<file path="src/rtl/acc_cpu_sequencer.sv">
// Multi-cycle fetch/decode/execute controller for the 8-bit accumulator datapath.
// Owns pc and ir; every strobe and mem_addr is decoded combinationally from state and registers.
module acc_cpu_sequencer #(
    parameter logic [7:0] RESET_PC        = 8'h00,
    parameter bit         HALT_ON_ILLEGAL = 1'b0
) (
    input  logic       clk,
    input  logic       reset,
    input  logic       run,
    input  logic [7:0] mem_rdata,
    input  logic [7:0] acc_value,
    output logic [7:0] mem_addr,
    output logic       mem_we,
    output logic       acc_load,
    output logic       acc_increment,
    output logic [3:0] alu_op,
    output logic [7:0] pc,
    output logic [7:0] ir,
    output logic       instr_done,
    output logic       halted
);
    // state   | meaning
    // FETCH   | pc on mem_addr; advance only when run is high
    // DECODE  | opcode byte on mem_rdata; 1-byte instructions finish here
    // OPERAND | operand byte on mem_rdata; jumps and STA finish here
    // EXEC    | memory operand on mem_rdata; accumulator loads
    // HALT    | stopped until reset
    typedef enum logic [2:0] {
        S_FETCH,
        S_DECODE,
        S_OPERAND,
        S_EXEC,
        S_HALT
    } state_t;

    localparam logic [3:0] OP_NOP = 4'h0;
    localparam logic [3:0] OP_LDA = 4'h1;
    localparam logic [3:0] OP_STA = 4'h2;
    localparam logic [3:0] OP_INC = 4'h8;
    localparam logic [3:0] OP_JMP = 4'h9;
    localparam logic [3:0] OP_JZ  = 4'hA;
    localparam logic [3:0] OP_JNZ = 4'hB;
    localparam logic [3:0] OP_HLT = 4'hF;
    localparam logic [3:0] ALU_PASS_B = 4'd5;

    state_t     state, state_next;
    logic [7:0] pc_next, ir_next;

    always_ff @(posedge clk) begin
        if (reset) begin
            state <= S_FETCH;
            pc    <= RESET_PC;
            ir    <= 8'h00;
        end else begin
            state <= state_next;
            pc    <= pc_next;
            ir    <= ir_next;
        end
    end

    always_comb begin
        state_next    = state;
        pc_next       = pc;
        ir_next       = ir;
        mem_addr      = pc;
        mem_we        = 1'b0;
        acc_load      = 1'b0;
        acc_increment = 1'b0;
        alu_op        = 4'd0;
        instr_done    = 1'b0;
        halted        = 1'b0;

        // Reset masks every strobe so an aborted instruction cannot write or load.
        if (reset) begin
            mem_addr = RESET_PC;
        end else begin
            case (state)
                S_FETCH: begin
                    if (run) begin
                        pc_next    = pc + 8'd1;
                        state_next = S_DECODE;
                    end
                end
                S_DECODE: begin
                    ir_next = mem_rdata;
                    case (mem_rdata[7:4])
                        OP_NOP: begin
                            instr_done = 1'b1;
                            state_next = S_FETCH;
                        end
                        OP_INC: begin
                            acc_increment = 1'b1;
                            instr_done    = 1'b1;
                            state_next    = S_FETCH;
                        end
                        OP_HLT: begin
                            instr_done = 1'b1;
                            state_next = S_HALT;
                        end
                        4'hC, 4'hD, 4'hE: begin
                            instr_done = 1'b1;
                            state_next = HALT_ON_ILLEGAL ? S_HALT : S_FETCH;
                        end
                        default: begin
                            pc_next    = pc + 8'd1;
                            state_next = S_OPERAND;
                        end
                    endcase
                end
                S_OPERAND: begin
                    case (ir[7:4])
                        OP_JMP, OP_JZ, OP_JNZ: begin
                            if ((ir[7:4] == OP_JMP) ||
                                (ir[7:4] == OP_JZ  && acc_value == 8'h00) ||
                                (ir[7:4] == OP_JNZ && acc_value != 8'h00))
                                pc_next = mem_rdata;
                            instr_done = 1'b1;
                            state_next = S_FETCH;
                        end
                        OP_STA: begin
                            mem_addr   = mem_rdata;
                            mem_we     = 1'b1;
                            instr_done = 1'b1;
                            state_next = S_FETCH;
                        end
                        default: begin
                            mem_addr   = mem_rdata;
                            state_next = S_EXEC;
                        end
                    endcase
                end
                S_EXEC: begin
                    acc_load = 1'b1;
                    // ADD..XOR opcodes 3..7 map onto ALU ops 0..4.
                    alu_op     = (ir[7:4] == OP_LDA) ? ALU_PASS_B : (ir[7:4] - 4'd3);
                    instr_done = 1'b1;
                    state_next = S_FETCH;
                end
                S_HALT: begin
                    halted = 1'b1;
                end
                default: begin
                    state_next = S_FETCH;
                end
            endcase
        end
    end

endmodule

</file>
<file path="config.mk">
export PLATFORM = ihp-sg13g2
export DESIGN_NAME = acc_cpu_sequencer
export DESIGN_NICKNAME = d
export VERILOG_FILES = /design/src/rtl/acc_cpu_sequencer.sv
export SDC_FILE = /design/constraint.sdc
export NUM_CORES = 1
export LEC_CHECK = 0
export ABC_AREA = 1
export BUFFER_PORTS_ARGS = -buffer_cell sg13g2_buf_2
export CORE_MARGIN = 22
export CORE_UTILIZATION = 27
export DETAILED_ROUTE_END_ITERATION = 6
export RECOVER_POWER = 50
export SLEW_MARGIN = 20
export SYNTH_ARGS = -nofsm -noshare
export SYNTH_HDL_FRONTEND = slang
export SYNTH_SLANG_ARGS = --single-unit
export TNS_END_PERCENT = 5
</file>
<file path="constraint.sdc">
create_clock -name clk -period 1.2 [get_ports clk]
set_input_delay 0.24 -clock clk [delete_from_list [all_inputs] [get_ports clk]]
set_output_delay 0.24 -clock clk [all_outputs]
set_load 0.02 [all_outputs]
</file>
After elaboration in Yosys (flattened, before gate mapping)
Index checks and enable logic that the tools add are counted.
Storage, ports and cells
  logic and storage cells: 68
  bits in registers: 19
  input bits: 19
  output and inout bits: 33
Cells by class
  reductions and logical operators: 15
  multiplexer cells: 29
  equality and inequality tests: 18
  bitwise operators: 1
  add/subtract/negate cells: 2
Operators with widths (count)
  $mux W8: 7
  $eq A4 B4 Y1 const B: 8
  $pmux W8 S3: 1
  $mux W1: 13
  $mux W4: 3
  $pmux W3 S4: 1
  $add A8 B1 Y8 const B: 1
  $logic_not A8 Y1: 1
  $ne A2 B2 Y1 const B: 4
  $reduce_bool A8 Y1: 1
  $eq A3 B2 Y1 const B: 2
  $pmux W3 S2: 1
  $reduce_or A6 Y1: 1
  $reduce_and A5 Y1: 1
  $reduce_or A5 Y1: 1
  $eq A4 B1 Y1 const B: 1
  $eq A4 B2 Y1 const B: 1
  $logic_not A4 Y1: 1
  $reduce_or A4 Y1: 1
  $sub A4 B2 Y4 const B: 1
  $eq A3 B1 Y1 const B: 1
  $eq A3 B3 Y1 const B: 1
  $logic_not A3 Y1: 1
  $mux W3: 1
  8 further kinds: 10

Depth between registers and ports, before layout
Gate-level depths: netlist of run 1.
  depth in word-level cells: 7
  depth in mapped cells: 11

Least setup slack after synthesis of run 1
OpenSTA, ideal clock, no wires.
  path kind: in2out
  start: in reset
  end: out alu_op[1]
  slack: -0.114 ns
  arrival: 1.074 ns
  data required time: 0.960 ns
  stages on the path: 4
  path through: buf_1 > nor3_1 > nand2_1 > nor3_1
On the way
  cells in the longest elaborated chain, start to end: 1
RTL lines
  start: declaration: RTL line 8  | input logic reset,
  $mux W4: RTL line 74  | if (reset) begin
  end: declaration: RTL line 16  | output logic [3:0] alu_op,
No other way between the ends.

Worst setup path in the final report of run 1
  start: reg state[1]
  end: out mem_addr[4]
On the way
  cells in the longest elaborated chain, start to end: 3
RTL lines
  start: declaration: RTL line 46  | state_t state, state_next;
  start signal: assignment: RTL line 55  | state <= state_next;
  $eq A3 B2 Y1: RTL line 77  | case (state)
  $mux W8: RTL line 77
  $mux W8: RTL line 74
  end: declaration: RTL line 12  | output logic [7:0] mem_addr,
No other way between the ends.

==> results of run 1 <==
==> synthesized netlist by cell type (all sizes together) <==
cell | count | area (µm²)
a21oi | 28 | 259.5
a221oi | 1 | 14.52
a22oi | 3 | 32.55
buf | 6 | 48.99
dfrbpq | 19 | 930.8
inv | 30 | 176.0
nand2 | 41 | 312.1
nand2b | 2 | 18.14
nand3 | 11 | 99.79
nand3b | 3 | 38.10
nand4 | 3 | 32.66
nor2 | 29 | 225.0
nor2b | 6 | 54.43
nor3 | 9 | 96.16
o21ai | 16 | 145.2
tiehi | 1 | 7.258
xnor2 | 2 | 29.03
==> power by group through the flow <==
| stage | clock [mW] | sequential, mW | combinational, mW |
|---|---|---|---|
| 2_1_floorplan | 0 | 1.07 | 0.289 |
| 3_3_place_gp | 0 | 1.02 | 0.548 |
| 3_5_place_dp | 0 | 1.02 | 0.551 |
| 4_1_cts | 0.316 | 1.01 | 0.570 |
| 5_1_grt | 0.335 | 1.02 | 0.647 |
| 6_report | 0.309 | 1.01 | 0.585 |
==> what timing repair did <==
action	CTS	global route
resized for setup	13	15
pin swaps	4	4
setup buffers	10	5
setup endpoints to repair	19	25
==> worst paths after layout <==
| check | start | end | slack [ns] | cells after the start |
|---|---|---|---|---|
| worst max register to register | ir[5] | pc[7] | 0.05 | 12 |
| worst max-delay path | state[1] | mem_addr[4] | -0.11 | 8 |
| worst min-delay path | mem_rdata[1] | ir[1] | 0.23 | 3 |
| worst min register to register | ir[2] | ir[2] | 0.29 | 2 |
==> area by class of cell <==
cell class / instances / share of cell area (%)
multi-input cells: 154 / 38.72
clock inverters: 1 / 0.1501
repair buffers: 99 / 24.36
inverters: 30 / 5.153
flip-flops and latches: 19 / 25.81
clock buffers: 5 / 2.001
tie cells: 19 / 3.802
==> worst reg2reg max path, stage delays in order (launching register included) <==
cell and delay, ns:
sg13g2_dfrbpq_2 0.21, sg13g2_buf_8 0.08, sg13g2_inv_4 0.03, sg13g2_nor2_2 0.04, sg13g2_nor2b_2 0.11, sg13g2_nand2_1 0.05
sg13g2_nand2_1 0.04, sg13g2_nand3_1 0.14, sg13g2_nand2_2 0.11, sg13g2_nand2_2 0.09, sg13g2_nand2_1 0.05, sg13g2_nand2_1 0.05
sg13g2_nor2b_1 0.05
==> state kept, by name (all words and copies together), names as in the netlist <==
| signal | count |
|---|---|
| state | 3 |
| ir | 8 |
| pc | 8 |
==> layout by cell type (no fill, tap or decap), types with 4 or more instances in the layout <==
cell type / n
sg13g2_nor2b_1: 4
sg13g2_nor2_2: 4
sg13g2_nor3_2: 6
sg13g2_nand3_1: 11
sg13g2_inv_2: 4
sg13g2_o21ai_1: 16
sg13g2_tiehi: 19
sg13g2_a21oi_1: 27
sg13g2_nand2_2: 7
sg13g2_buf_4: 6
sg13g2_inv_1: 24
sg13g2_nand2_1: 34
sg13g2_buf_1: 51
sg13g2_buf_2: 42
sg13g2_buf_8: 5
sg13g2_dfrbpq_1: 16
sg13g2_nor2_1: 25
==> metrics by stage <==
stage	TNS [ns]	setup slack, ns	hold slack (ns)	cells	util, %
floorplan	-0.01336	-0.01336	0.3249	228	-
global placement	0	0.0001503	0.2782	306	36.42
detailed placement	-0.03550	-0.01159	0.2835	306	36.42
CTS	-1.232	-0.1108	0.2289	322	38.69
global route	-2.880	-0.2047	0.2367	327	39.78
finish	-1.276	-0.1096	0.2337	327	39.78
==> per-layer routing <==
layer,routed length [µm],track usage [%],vias up
Metal5,0,0,-
Metal1,-,-,912
Metal2,3686,12.04,727
Metal4,169,0,0
Metal3,3013,7.302,27
==> kinds of logic after synthesis <==
logic type	share of synthesized area [%]
XOR/XNOR	1.152
other	0.2880
flip-flops	36.93
AO/OA/AOI/OAI	17.92
buffers and inverters	8.928
AND/OR/NAND/NOR	34.77
==> results, run 1 <==
- The largest fanout on the critical path is 8.
- The total wire length after detailed routing is 6869 µm.
- Among all stages on the critical path, the largest delay is contributed by sg13g2_dfrbpq_2.
- The max-fanout violation count is 0.
- The total overflow reported by the global router is 0.
- Derived from the worst setup path, the maximum achievable clock frequency is 0.7636 GHz.
- Setup repair after global routing could not meet its margin everywhere.
- The synthesized instance count is 210.
- The multi-input combinational cells in the finished layout cover a total of 0.001404 mm².
- The number of global-route vias before repair is 1665.
- The final reports fail on negative setup slack.
- For the worst setup path, the data arrival time is 1.07 ns.
- The post-synthesis to final-layout area growth is 43.92%.
- Row generation in the floorplan step produced 25 rows.
- Before antenna repair, the detailed router went through 4 iterations.
- The run finished, with violations left.
- The die covers 0.01977 mm².
- The smallest clock period supported by the final layout is computed as 1.310 ns.
- The starting density of the core is 27.64%.
- In this run the remaining antenna-violating nets after routing total 0.
- In the routed layout, each cell is associated on average with a via count of 5.095.
- Dividing the detail-routed wire length by the instance count gives 21.01 µm.
- The height of the chip is 140.6 µm.
- Once routing completed, OpenROAD measured the worst setup slack at -0.1096 ns.
- The placer's final routability congestion estimate is 0.5172.
- Summing the sequential cell areas from Yosys gives 36.93% of the chip area.
- The root buffer cell is sg13g2_buf_4.
- The count of antenna diodes in the layout is 0.
- The placeable core region is 0.009117 mm².
- The final-layout fill cell count is 620.
- The final cycle utilization of the critical path is 109.1%.
- The clock slew at the register clock pins of the worst setup and hold paths is 0.04 ns.
- The first global-routing pass estimated 10340 µm of wire.
- Global routing used 4.688% of the available tracks.
- The share of total power dissipated in sequential elements is 53.1%.
- The final number of hold-violating endpoints is 0.
- A synthesized cell averages 12.00 µm².
- Detailed placement ended at an HPWL of 5444 µm.
- The sequential cells in the finished layout cover a total of 936.2 µm².
- The floorplan step set the die width to 140.6 µm.
- The critical path goes through inv_2 -> nor3_2 -> inv_2 -> nor2_2 -> buf_8 -> buf_1 -> a21oi_1 -> buf_2.
- Headroom to the max-slew limit came out at 92.73%.
- The net switching component of the power is 540.5 µW.
- Synthesis inferred 19 register bits.
- Across the VDD grid, the largest voltage drop is 4.378 mV.
- Cell internal power was estimated by the tool at 1.364 mW.
- In this run the count of I/O pins placed on the die edge is 52.
- The placed instances occupy a cell area of 0.003320 mm².
- The CTS tree is built.
- The total count of max-transition violations in the final report is 0.
- The cell area after synthesis is 0.002520 mm².
- Buffers placed on the I/O ports in this run total 51.
- Of the cells placed in the final design, the portion with a size suffix greater than 1 is 25.38%.
- Net switching is 28.38% of the power.
- After synthesis, the netlist uses 24 different library cells.
- The slew at the pin with the worst max-slew slack is 0.1822 ns.
- The most numerous cell on the critical path is sg13g2_inv_2.
- The leakage power figure is 354.1 nW.
- After the first detailed-routing iteration, the DRC count stood at 73.
- The clock arrives with 0.006217 ns of skew.
- The class of the tightest hold or removal check is in -> reg.
- The post-layout total power is 1.905 mW.
- The level count of the clock H-tree is 2.
- The clock passes through at most 2 buffers.
- The final layout contains 347 nets.
- The maximum number of pins on one net before global-route repair is 9.
- The category of the worst setup path capture point is an output pin.
- The critical path launch point type is a register.
- Buffers inserted to repair hold after CTS numbered 0.
- The number of antenna violations at the first check in global routing is 0.
- The later pin in the worst-skew pair is clocked with a latency of 0.19 ns.
- The share of total power in combinational logic is 30.7%.
- The count of endpoints failing setup in the final report is 16.
- The count of warnings emitted by yosys is 1.
- The tool flagged a number of max-cap violations equal to 0.
- The worst endpoint required time is 0.96 ns.
- The number of sinks on the clock net is 19.
- The critical path class is reg -> out.
- Together, buffers and inverters on the worst path number 5.
- In this run, CTS created clock tree buffers numbering 5.
- For this design the ratio of total power to cell area is 525.2 mW/mm².
- The top cell family by delay on the critical path is buffers and inverters.
- The routed layout has 1666 vias.
- The clock group share of total power is 16.2%.
- The delay contributed by the slowest stage of the critical path is 0.21 ns.
- The number of remaining DRC errors is 0.
- The final design instance area without fill is 0.003627 mm².
- For this floorplan the total number of well-tap instances is 0.
Power figures use the tool's default switching activity.
==> inputs of run 2 (changes only) <==
--- a/config.mk
+++ b/config.mk
@@ -8,5 +8,5 @@
 export ABC_AREA = 1
 export BUFFER_PORTS_ARGS = -buffer_cell sg13g2_buf_2
-export CORE_MARGIN = 22
+export CORE_MARGIN = 20
 export CORE_UTILIZATION = 27
 export DETAILED_ROUTE_END_ITERATION = 6
==> constraint.sdc (replaced) <==
create_clock -name clk -period 1.2 [get_ports clk]
set_input_delay 0.24 -clock clk [delete_from_list [all_inputs] [get_ports clk]]
set_output_delay 0.24 -clock clk [all_outputs]
set_load 0.1 [all_outputs]
==> run 2 against run 1 <==
  * Maximum frequency down 4.6%
  * The flow still finishes with violations (negative setup slack)
  * Critical path type unchanged
  * Highest routed layer is now Metal5
  * Sequential power is essentially flat
  * Register-to-register slack barely moved
  * Routed wire length rose by 3.1%
  * Cell area is 25% higher
  * Via count increased by 3.5%
  * Final cell count grew 5.5%
  * Critical path depth stayed put
  * Clock power grew 9.1%
  * Total power grew 29%
  * Utilization is 12 points higher
  * Count of clock-buffer cells in the layout is 2 higher
==> results, run 2 (synthesis gave the netlist of run 1 again) <==
- The flow ran to the end, but the final reports show violations.
- The final reports fail on negative setup slack.
- The total count of max-transition violations in the final report is 0 (unchanged).
- The critical path launch point type is a register.
- The worst-case clock buffer depth is 2 (unchanged).
- The leakage power figure is 304.6 nW (-14%).
- The count of boundary I/O pins is 52 (unchanged).
- The clock insertion delay at the later pin of the skew report is 0.19 ns (about the same).
- The buffers plus inverters on the worst setup path is 4 (-1).
- The count of endpoints failing setup in the final report is 17 (+1).
- The wire length of the first global-routing pass was 10970 µm (+6.1%).
- The worst slew margin relative to its limit is 82.97% (-9.8 points).
- The placer's final routability congestion estimate came to 0.4806 (-7.1%).
- The overall global routing resource usage came to 5.347% (+0.66 points).
- The cell area after placement is 0.004086 mm² (+23%).
- The worst supply voltage drop on vdd is 6.880 mV (+57%).
- The width of the die is 136.6 µm (-2.8%).
- The worst path arrival time is 1.13 ns (+0.06 ns).
- The total wire length after detailed routing is 7079 µm (+3.1%).
- The max-fanout violation count is 0 (unchanged).
- The final cycle utilization of the critical path came to 114.4% (+5.3 points).
- The library cells used most frequently in the layout, excluding fill and tap cells, are sg13g2_buf_1, sg13g2_buf_2, sg13g2_nand2_1, sg13g2_nor2_1, sg13g2_inv_1.
- The signal on the critical path passes through nor3_2 -> inv_2 -> nor2_2 -> buf_8 -> buf_8 -> o21ai_1 -> a21oi_2 -> buf_16.
- The total clock buffers created by CTS is 5 (unchanged).
- Leaving out fill and tap cells, the most frequent cell in the layout is sg13g2_buf_1.
- The wire length per cell after detailed routing is 20.52 µm (-2.3%).
- The count of hold-fix buffers inserted at cts came to 0 (unchanged).
- The maximum number of pins on one net before global-route repair is 9 (unchanged).
- The routed via count divided by cell count is 4.997 (-1.9%).
- The slew at the pin with the worst max-slew slack is 0.4271 ns (+0.2449 ns).
- The number of design-rule violations left by the first detailed-router iteration is 95 (+30%).
- The final worst slack is -0.1727 ns (-0.06317 ns).
- The number of global-route vias before repair is 1730 (+3.9%).
- In the final layout, the registers with the most flip-flops are ir: 8 flops, pc: 8 flops, state: 3 flops.
- The final number of hold-violating endpoints is 0 (unchanged).
- The vias after detailed routing is 1724 (+3.5%).
- The core utilization of the finished layout is 52.15% (+12 points).
- The number of remaining DRC errors is 0 (unchanged).
- The estimated wirelength of the detail-placed design came to 5722 µm (+5.1%).
- The number of tap instances is 0 (unchanged).
- The number of max-capacitance violations reported is 0 (unchanged).
- The top cell family by delay on the critical path is buffers and inverters.
- The critical-path cell with the highest stage delay is sg13g2_dfrbpq_2.
- The starting density of the core is 28.94% (+1.3 points).
- The count of antenna diodes in the layout is 0 (unchanged).
- The number of sinks on the clock net is 19 (unchanged).
- The number of buffers inserted by port buffering is 51 (unchanged).
- The area growth from synthesis to layout is 80.20%.
- STA classifies the critical path endpoint as an output pin.
- The number of antenna violations at the first check in global routing is 0 (unchanged).
- The maximum achievable frequency is 0.7285 GHz (-4.6%).
- The level count of the clock H-tree is 2 (unchanged).
- The cell that appears most often on the critical path is sg13g2_buf_8.
- The total overflow reported by the global router was 0 (unchanged).
- The share of cells above drive strength 1 is 35.36% (+10 points).
- The final-layout worst hold slack was 0.2614 ns (+0.02767 ns).
- The post-layout minimum cycle time is 1.373 ns (+0.06317 ns).
- The worst endpoint required time was 0.96 ns (about the same).
- The path class of the tightest hold or removal check is in -> reg.
- The worst setup path is of the reg -> out kind.
- The standard-cell row count is 24 (-4.0%).
- The final design instance area without fill is 0.004541 mm² (+25%).
- The die footprint came to 0.01866 mm² (-5.6%).
- The total number of nets in the final design is 363 (+4.6%).
- TritonCTS built the clock tree.
- Setup repair after global routing could not meet its margin everywhere.
- The count of nets left with antenna violations after detail routing came to 0 (unchanged).
- The delay contributed by the slowest stage of the critical path is 0.20 ns (about the same).
- The length of the first detailed-routing pass in iterations is 4 (unchanged).
- The power density of the placed cells is 540.5 mW/mm² (+2.9%).
- The largest fanout on the critical path came to 4 (-4).
- The clock slew at the register clock pins of the worst setup and hold paths is 0.05 ns (about the same).
- The placeable core region is 0.008709 mm² (-4.5%).
- The tree is rooted in a sg13g2_buf_4.
- The worst clock skew on the final layout is 0.007797 ns (+0.001580 ns).
- The height of the chip is 136.6 µm (-2.8%).
## run 2: cell types whose count changed in the layout (fill, tap and decap cells not counted), sizes merged
cell / change
buf: +18
## run 2: power by group
group          total, mW  internal, mW  switching [mW]
sequential          1.01         0.972          0.0418
clock              0.337         0.175           0.162
combinational       1.10         0.394           0.710
total               2.45          1.54           0.914
## run 2: final timing paths
path,from,to,slack [ns],cells past startpoint
worst max-delay path,state[2],mem_addr[1],-0.17,8
worst min-delay path,mem_rdata[1],ir[1],0.26,3
worst max register to register,state[1],pc[6],0.06,13
worst min register to register,ir[0],ir[0],0.28,2
## run 2: tightest hold or removal path, cell delays in order
cell	delay, ns
sg13g2_buf_2	0.06
sg13g2_inv_1	0.05
sg13g2_a21oi_1	0.06
## run 2: timing repair
action | in CTS | in global routing
setup buffers | 8 | 3
gates cloned | 0 | 0
resized for setup | 36 | 20
endpoints found under the hold margin | 0 | 0
pin swaps | 10 | 8
setup endpoints to repair | 25 | 25
## run 2: area by class of cell
type                    instances  area, µm²
clock buffers                   7      87.09
clock inverters                 1      5.443
fillers                       516       4168
inverters                      30      192.3
multi-input cells             154       1477
flip-flops and latches         19      941.7
tie cells                      19      137.9
repair buffers                115       1700
## run 2: routing by layer
metal   vias up  wire, µm  track usage, %
Metal3       28      2950           7.842
Metal5        -         6               0
Metal2      741      4026           14.34
Metal4        3        95               0
Metal1      952         -               -
## run 2: stage by stage
stage	total power, mW	instances	TNS [ns]	setup slack, ns
after floorplan	1.691	228	-7.745	-0.6400
after global placement	2.053	326	-0.3920	-0.06088
after detailed placement	2.066	326	-0.6082	-0.08810
after CTS	2.443	342	-2.162	-0.1868
after global routing	2.574	345	-3.400	-0.2449
final	2.454	345	-2.075	-0.1727
==> inputs of run 3 (changes only) <==
SKIP_LAST_GASP = 1   (was default)
==> run 3 against run 2 <==
  * The flow still finishes with violations (negative setup slack)
  * Count of clock-buffer cells in the layout unchanged
  * Maximum frequency fell by 0.91%
  * Routed wire length is 1.8% lower
  * Critical endpoint is now alu_op[1]
  * Final cell count decreased by 0.58%
  * Global-route usage about the same
  * Largest cell class unchanged
  * Register-to-register slack lost 0.12 ns
  * Via count down 1.0%
  * Clock power about the same
  * Flip-flop and latch count unchanged
  * Setup slack lost 0.013 ns
  * Total power fell by 1.4%
  * First-iteration DRC count down 5.3%
==> results, run 3 (synthesis gave the netlist of run 1 again) <==
- The level count of the clock H-tree is 2 (unchanged).
- The count of antenna diodes in the layout is 0 (unchanged).
- The count of hold-fix buffers inserted at cts is 0 (unchanged).
- The final reports fail on negative setup slack.
- The reg2reg setup slack came to -0.06 ns (-0.12 ns).
- Leaving out fill and tap cells, the most frequent cells in the layout are sg13g2_buf_1, sg13g2_buf_2, sg13g2_nand2_1, sg13g2_inv_1, sg13g2_nor2_1.
- The final number of hold-violating endpoints is 0 (unchanged).
- The max-fanout violation count came to 0 (unchanged).
- The final worst slack is -0.1854 ns (-0.01265 ns).
- The hold path startpoint is mem_rdata[1].
- The worst slew margin relative to its limit came to 82.97% (unchanged).
- The count of boundary I/O pins is 52 (unchanged).
- The wire length per cell after detailed routing is 20.28 µm (-1.2%).
- The area of the multi-input gates is 0.001466 mm² (-0.74%).
- The total length of routed Metal4 wires came to 176 µm (+85%).
- The commonest non-fill, non-tap cell in the layout is sg13g2_buf_1.
- The number of max-capacitance violations reported came to 0 (unchanged).
- The number of buffers inserted by port buffering is 51 (unchanged).
- The worst-case clock buffer depth is 2 (unchanged).
- The Metal2 wire length is 3847 µm (-4.4%).
- The count of nets left with antenna violations after detail routing was 0 (unchanged).
- The number of global-route vias before repair is 1719 (-0.64%).
- The standard-cell row count is 24 (unchanged).
- The endpoint of the lowest-slack register-to-register path is pc[7].
- Setup repair after global routing could not meet its margin everywhere.
- The routed via count divided by cell count is 4.974 (-0.47%).
- The count of endpoints failing setup in the final report is 25 (+8).
- The die footprint is 0.01866 mm² (unchanged).
- The starting density of the core is 28.94% (unchanged).
- The worst supply voltage drop on vdd is 8.462 mV (+23%).
- The height of the chip is 136.6 µm (unchanged).
- The estimated wirelength of the detail-placed design came to 5722 µm (unchanged).
- The wire length of the first global-routing pass came to 10940 µm (-0.26%).
- The largest registers in the layout are ir: 8 flops, pc: 8 flops, state: 3 flops.
- The overall global routing resource usage was 5.342% (-0.0056 points).
- The maximum number of pins on one net before global-route repair came to 9 (unchanged).
- The combined flip-flop and latch cell area is 941.7 µm² (unchanged).
- The total number of nets in the final design is 361 (-0.55%).
- The endpoint with the worst hold slack is ir[1].
- The number of antenna violations at the first check in global routing came to 0 (unchanged).
- The setup TNS was -2.709 ns (-0.6340 ns).
- The number of design-rule violations left by the first detailed-router iteration is 90 (-5.3%).
- The power density of the placed cells is 549.5 mW/mm² (+1.7%).
- The worst hold path belongs to the class in -> reg.
- The final cycle utilization of the critical path came to 115.4% (+1.1 points).
- In this run the clock root is driven by a sg13g2_buf_4.
- The post-layout minimum cycle time was 1.385 ns (+0.01265 ns).
- The length in cells of the worst reg-to-reg path came to 10 (-3).
- The worst clock skew on the final layout is 0.009006 ns (+0.001209 ns).
- The final-layout worst hold slack is 0.2604 ns (-0.001039 ns).
- The flow ran to the end, but the final reports show violations.
- The worst hold path depth is 3 (unchanged).
- The maximum achievable frequency was 0.7218 GHz (-0.91%).
- The total overflow reported by the global router is 0 (unchanged).
- The Metal3 wire length came to 2930 µm (-0.68%).
- The category of the worst setup path capture point is an output pin.
- The number of sinks on the clock net is 19 (unchanged).
- The leakage power figure came to 309.6 nW (+1.7%).
- The post-layout total power came to 2.419 mW (-1.4%).
- The number of tap instances was 0 (unchanged).
- The vias after detailed routing came to 1706 (-1.0%).
- Relative to the synthesized area, the layout overhead comes to 74.66%.
- The total wire length after detailed routing came to 6955 µm (-1.8%).
- The width of the die was 136.6 µm (unchanged).
- The final-layout fill cell count is 526 (+1.9%).
- The placer's final routability congestion estimate is 0.4806 (unchanged).
- In this run the worst setup path begins at state[0].
- The total count of max-transition violations in the final report is 0 (unchanged).
- The clock insertion delay at the later pin of the skew report came to 0.20 ns (about the same).
- The worst endpoint required time was 0.96 ns (about the same).
- The share of cells above drive strength 1 is 31.49% (-3.9 points).
- The critical path launch point type is a register.
- The critical path class is reg -> out.
- The startpoint identified for the worst register-to-register timing path is state[2].
- The slew at the pin with the worst max-slew slack is 0.4271 ns (unchanged).
- The largest fanout on the critical path came to 4 (unchanged).
- The total clock buffers created by CTS is 5 (unchanged).
- The number of remaining DRC errors is 0 (unchanged).
- The CTS tree is built.
- The clock slew at the register clock pins of the worst setup and hold paths is 0.05 ns (about the same).
- The length of the first detailed-routing pass in iterations is 4 (unchanged).
- The placeable core region is 0.008709 mm² (unchanged).
- The worst path arrival time is 1.15 ns (+0.02 ns).
==> run 3: cell types whose count changed in the layout (fill, tap and decap cells not counted), sizes merged <==
cell / previous run / this run
buf: 122 / 120
==> run 3: metrics by stage <==
| step | util [%] | instance area [µm²] | setup slack, ns | std cells |
|---|---|---|---|---|
| 3_3_place_gp | 46.92 | 4086 | -0.06088 | 326 |
| 3_5_place_dp | 46.92 | 4086 | -0.08810 | 326 |
| 2_1_floorplan | - | 2705 | -0.6400 | 228 |
| 6_report | 50.54 | 4402 | -0.1854 | 343 |
| 5_1_grt | 50.54 | 4402 | -0.2538 | 343 |
| 4_1_cts | 50.13 | 4365 | -0.1868 | 342 |
==> run 3: worst max-delay path by stage <==
stage / end
2_1_floorplan: instr_done
3_3_place_gp: mem_addr[5]
3_5_place_dp: mem_addr[1]
4_1_cts: mem_addr[7]
5_1_grt: mem_we
6_report: alu_op[1]
==> run 3: cell type report <==
type / count / area share (%)
Inverter: 30 / 4.204
Multi-Input combinational cell: 154 / 33.31
Timing Repair Buffer: 113 / 35.86
Sequential cell: 19 / 21.39
Clock inverter: 1 / 0.1237
Clock buffer: 7 / 1.979
Tie cell: 19 / 3.133
==> run 3: per-layer routing <==
| layer | share of wire, % | vias to the layer above | global-route usage (%) |
|---|---|---|---|
| Metal4 | 2.5 | 0 | 0 |
| Metal5 | 0 | - | 0 |
| Metal3 | 42 | 29 | 7.784 |
| Metal2 | 55 | 731 | 14.39 |
| Metal1 | - | 946 | - |
==> run 3: report_power, final <==
part,total [mW],internal (mW),switching (mW)
Combinational,1.07,0.366,0.705
Clock,0.337,0.175,0.162
Sequential,1.01,0.972,0.0400
==> run 3: worst max-delay path: stages, from the launching register on <==
cell             delay (ns)
sg13g2_dfrbpq_1        0.20
sg13g2_buf_1           0.11
sg13g2_nand2_2         0.07
sg13g2_nor3_2          0.16
sg13g2_nand2_2         0.11
sg13g2_nor3_2          0.16
sg13g2_buf_16          0.14
==> run 3: repair_timing <==
action	CTS	global route
pin swaps	7	5
hold endpoints to repair	0	0
setup buffers	8	1
resized for setup	20	11
endpoints found under the setup margin	25	25
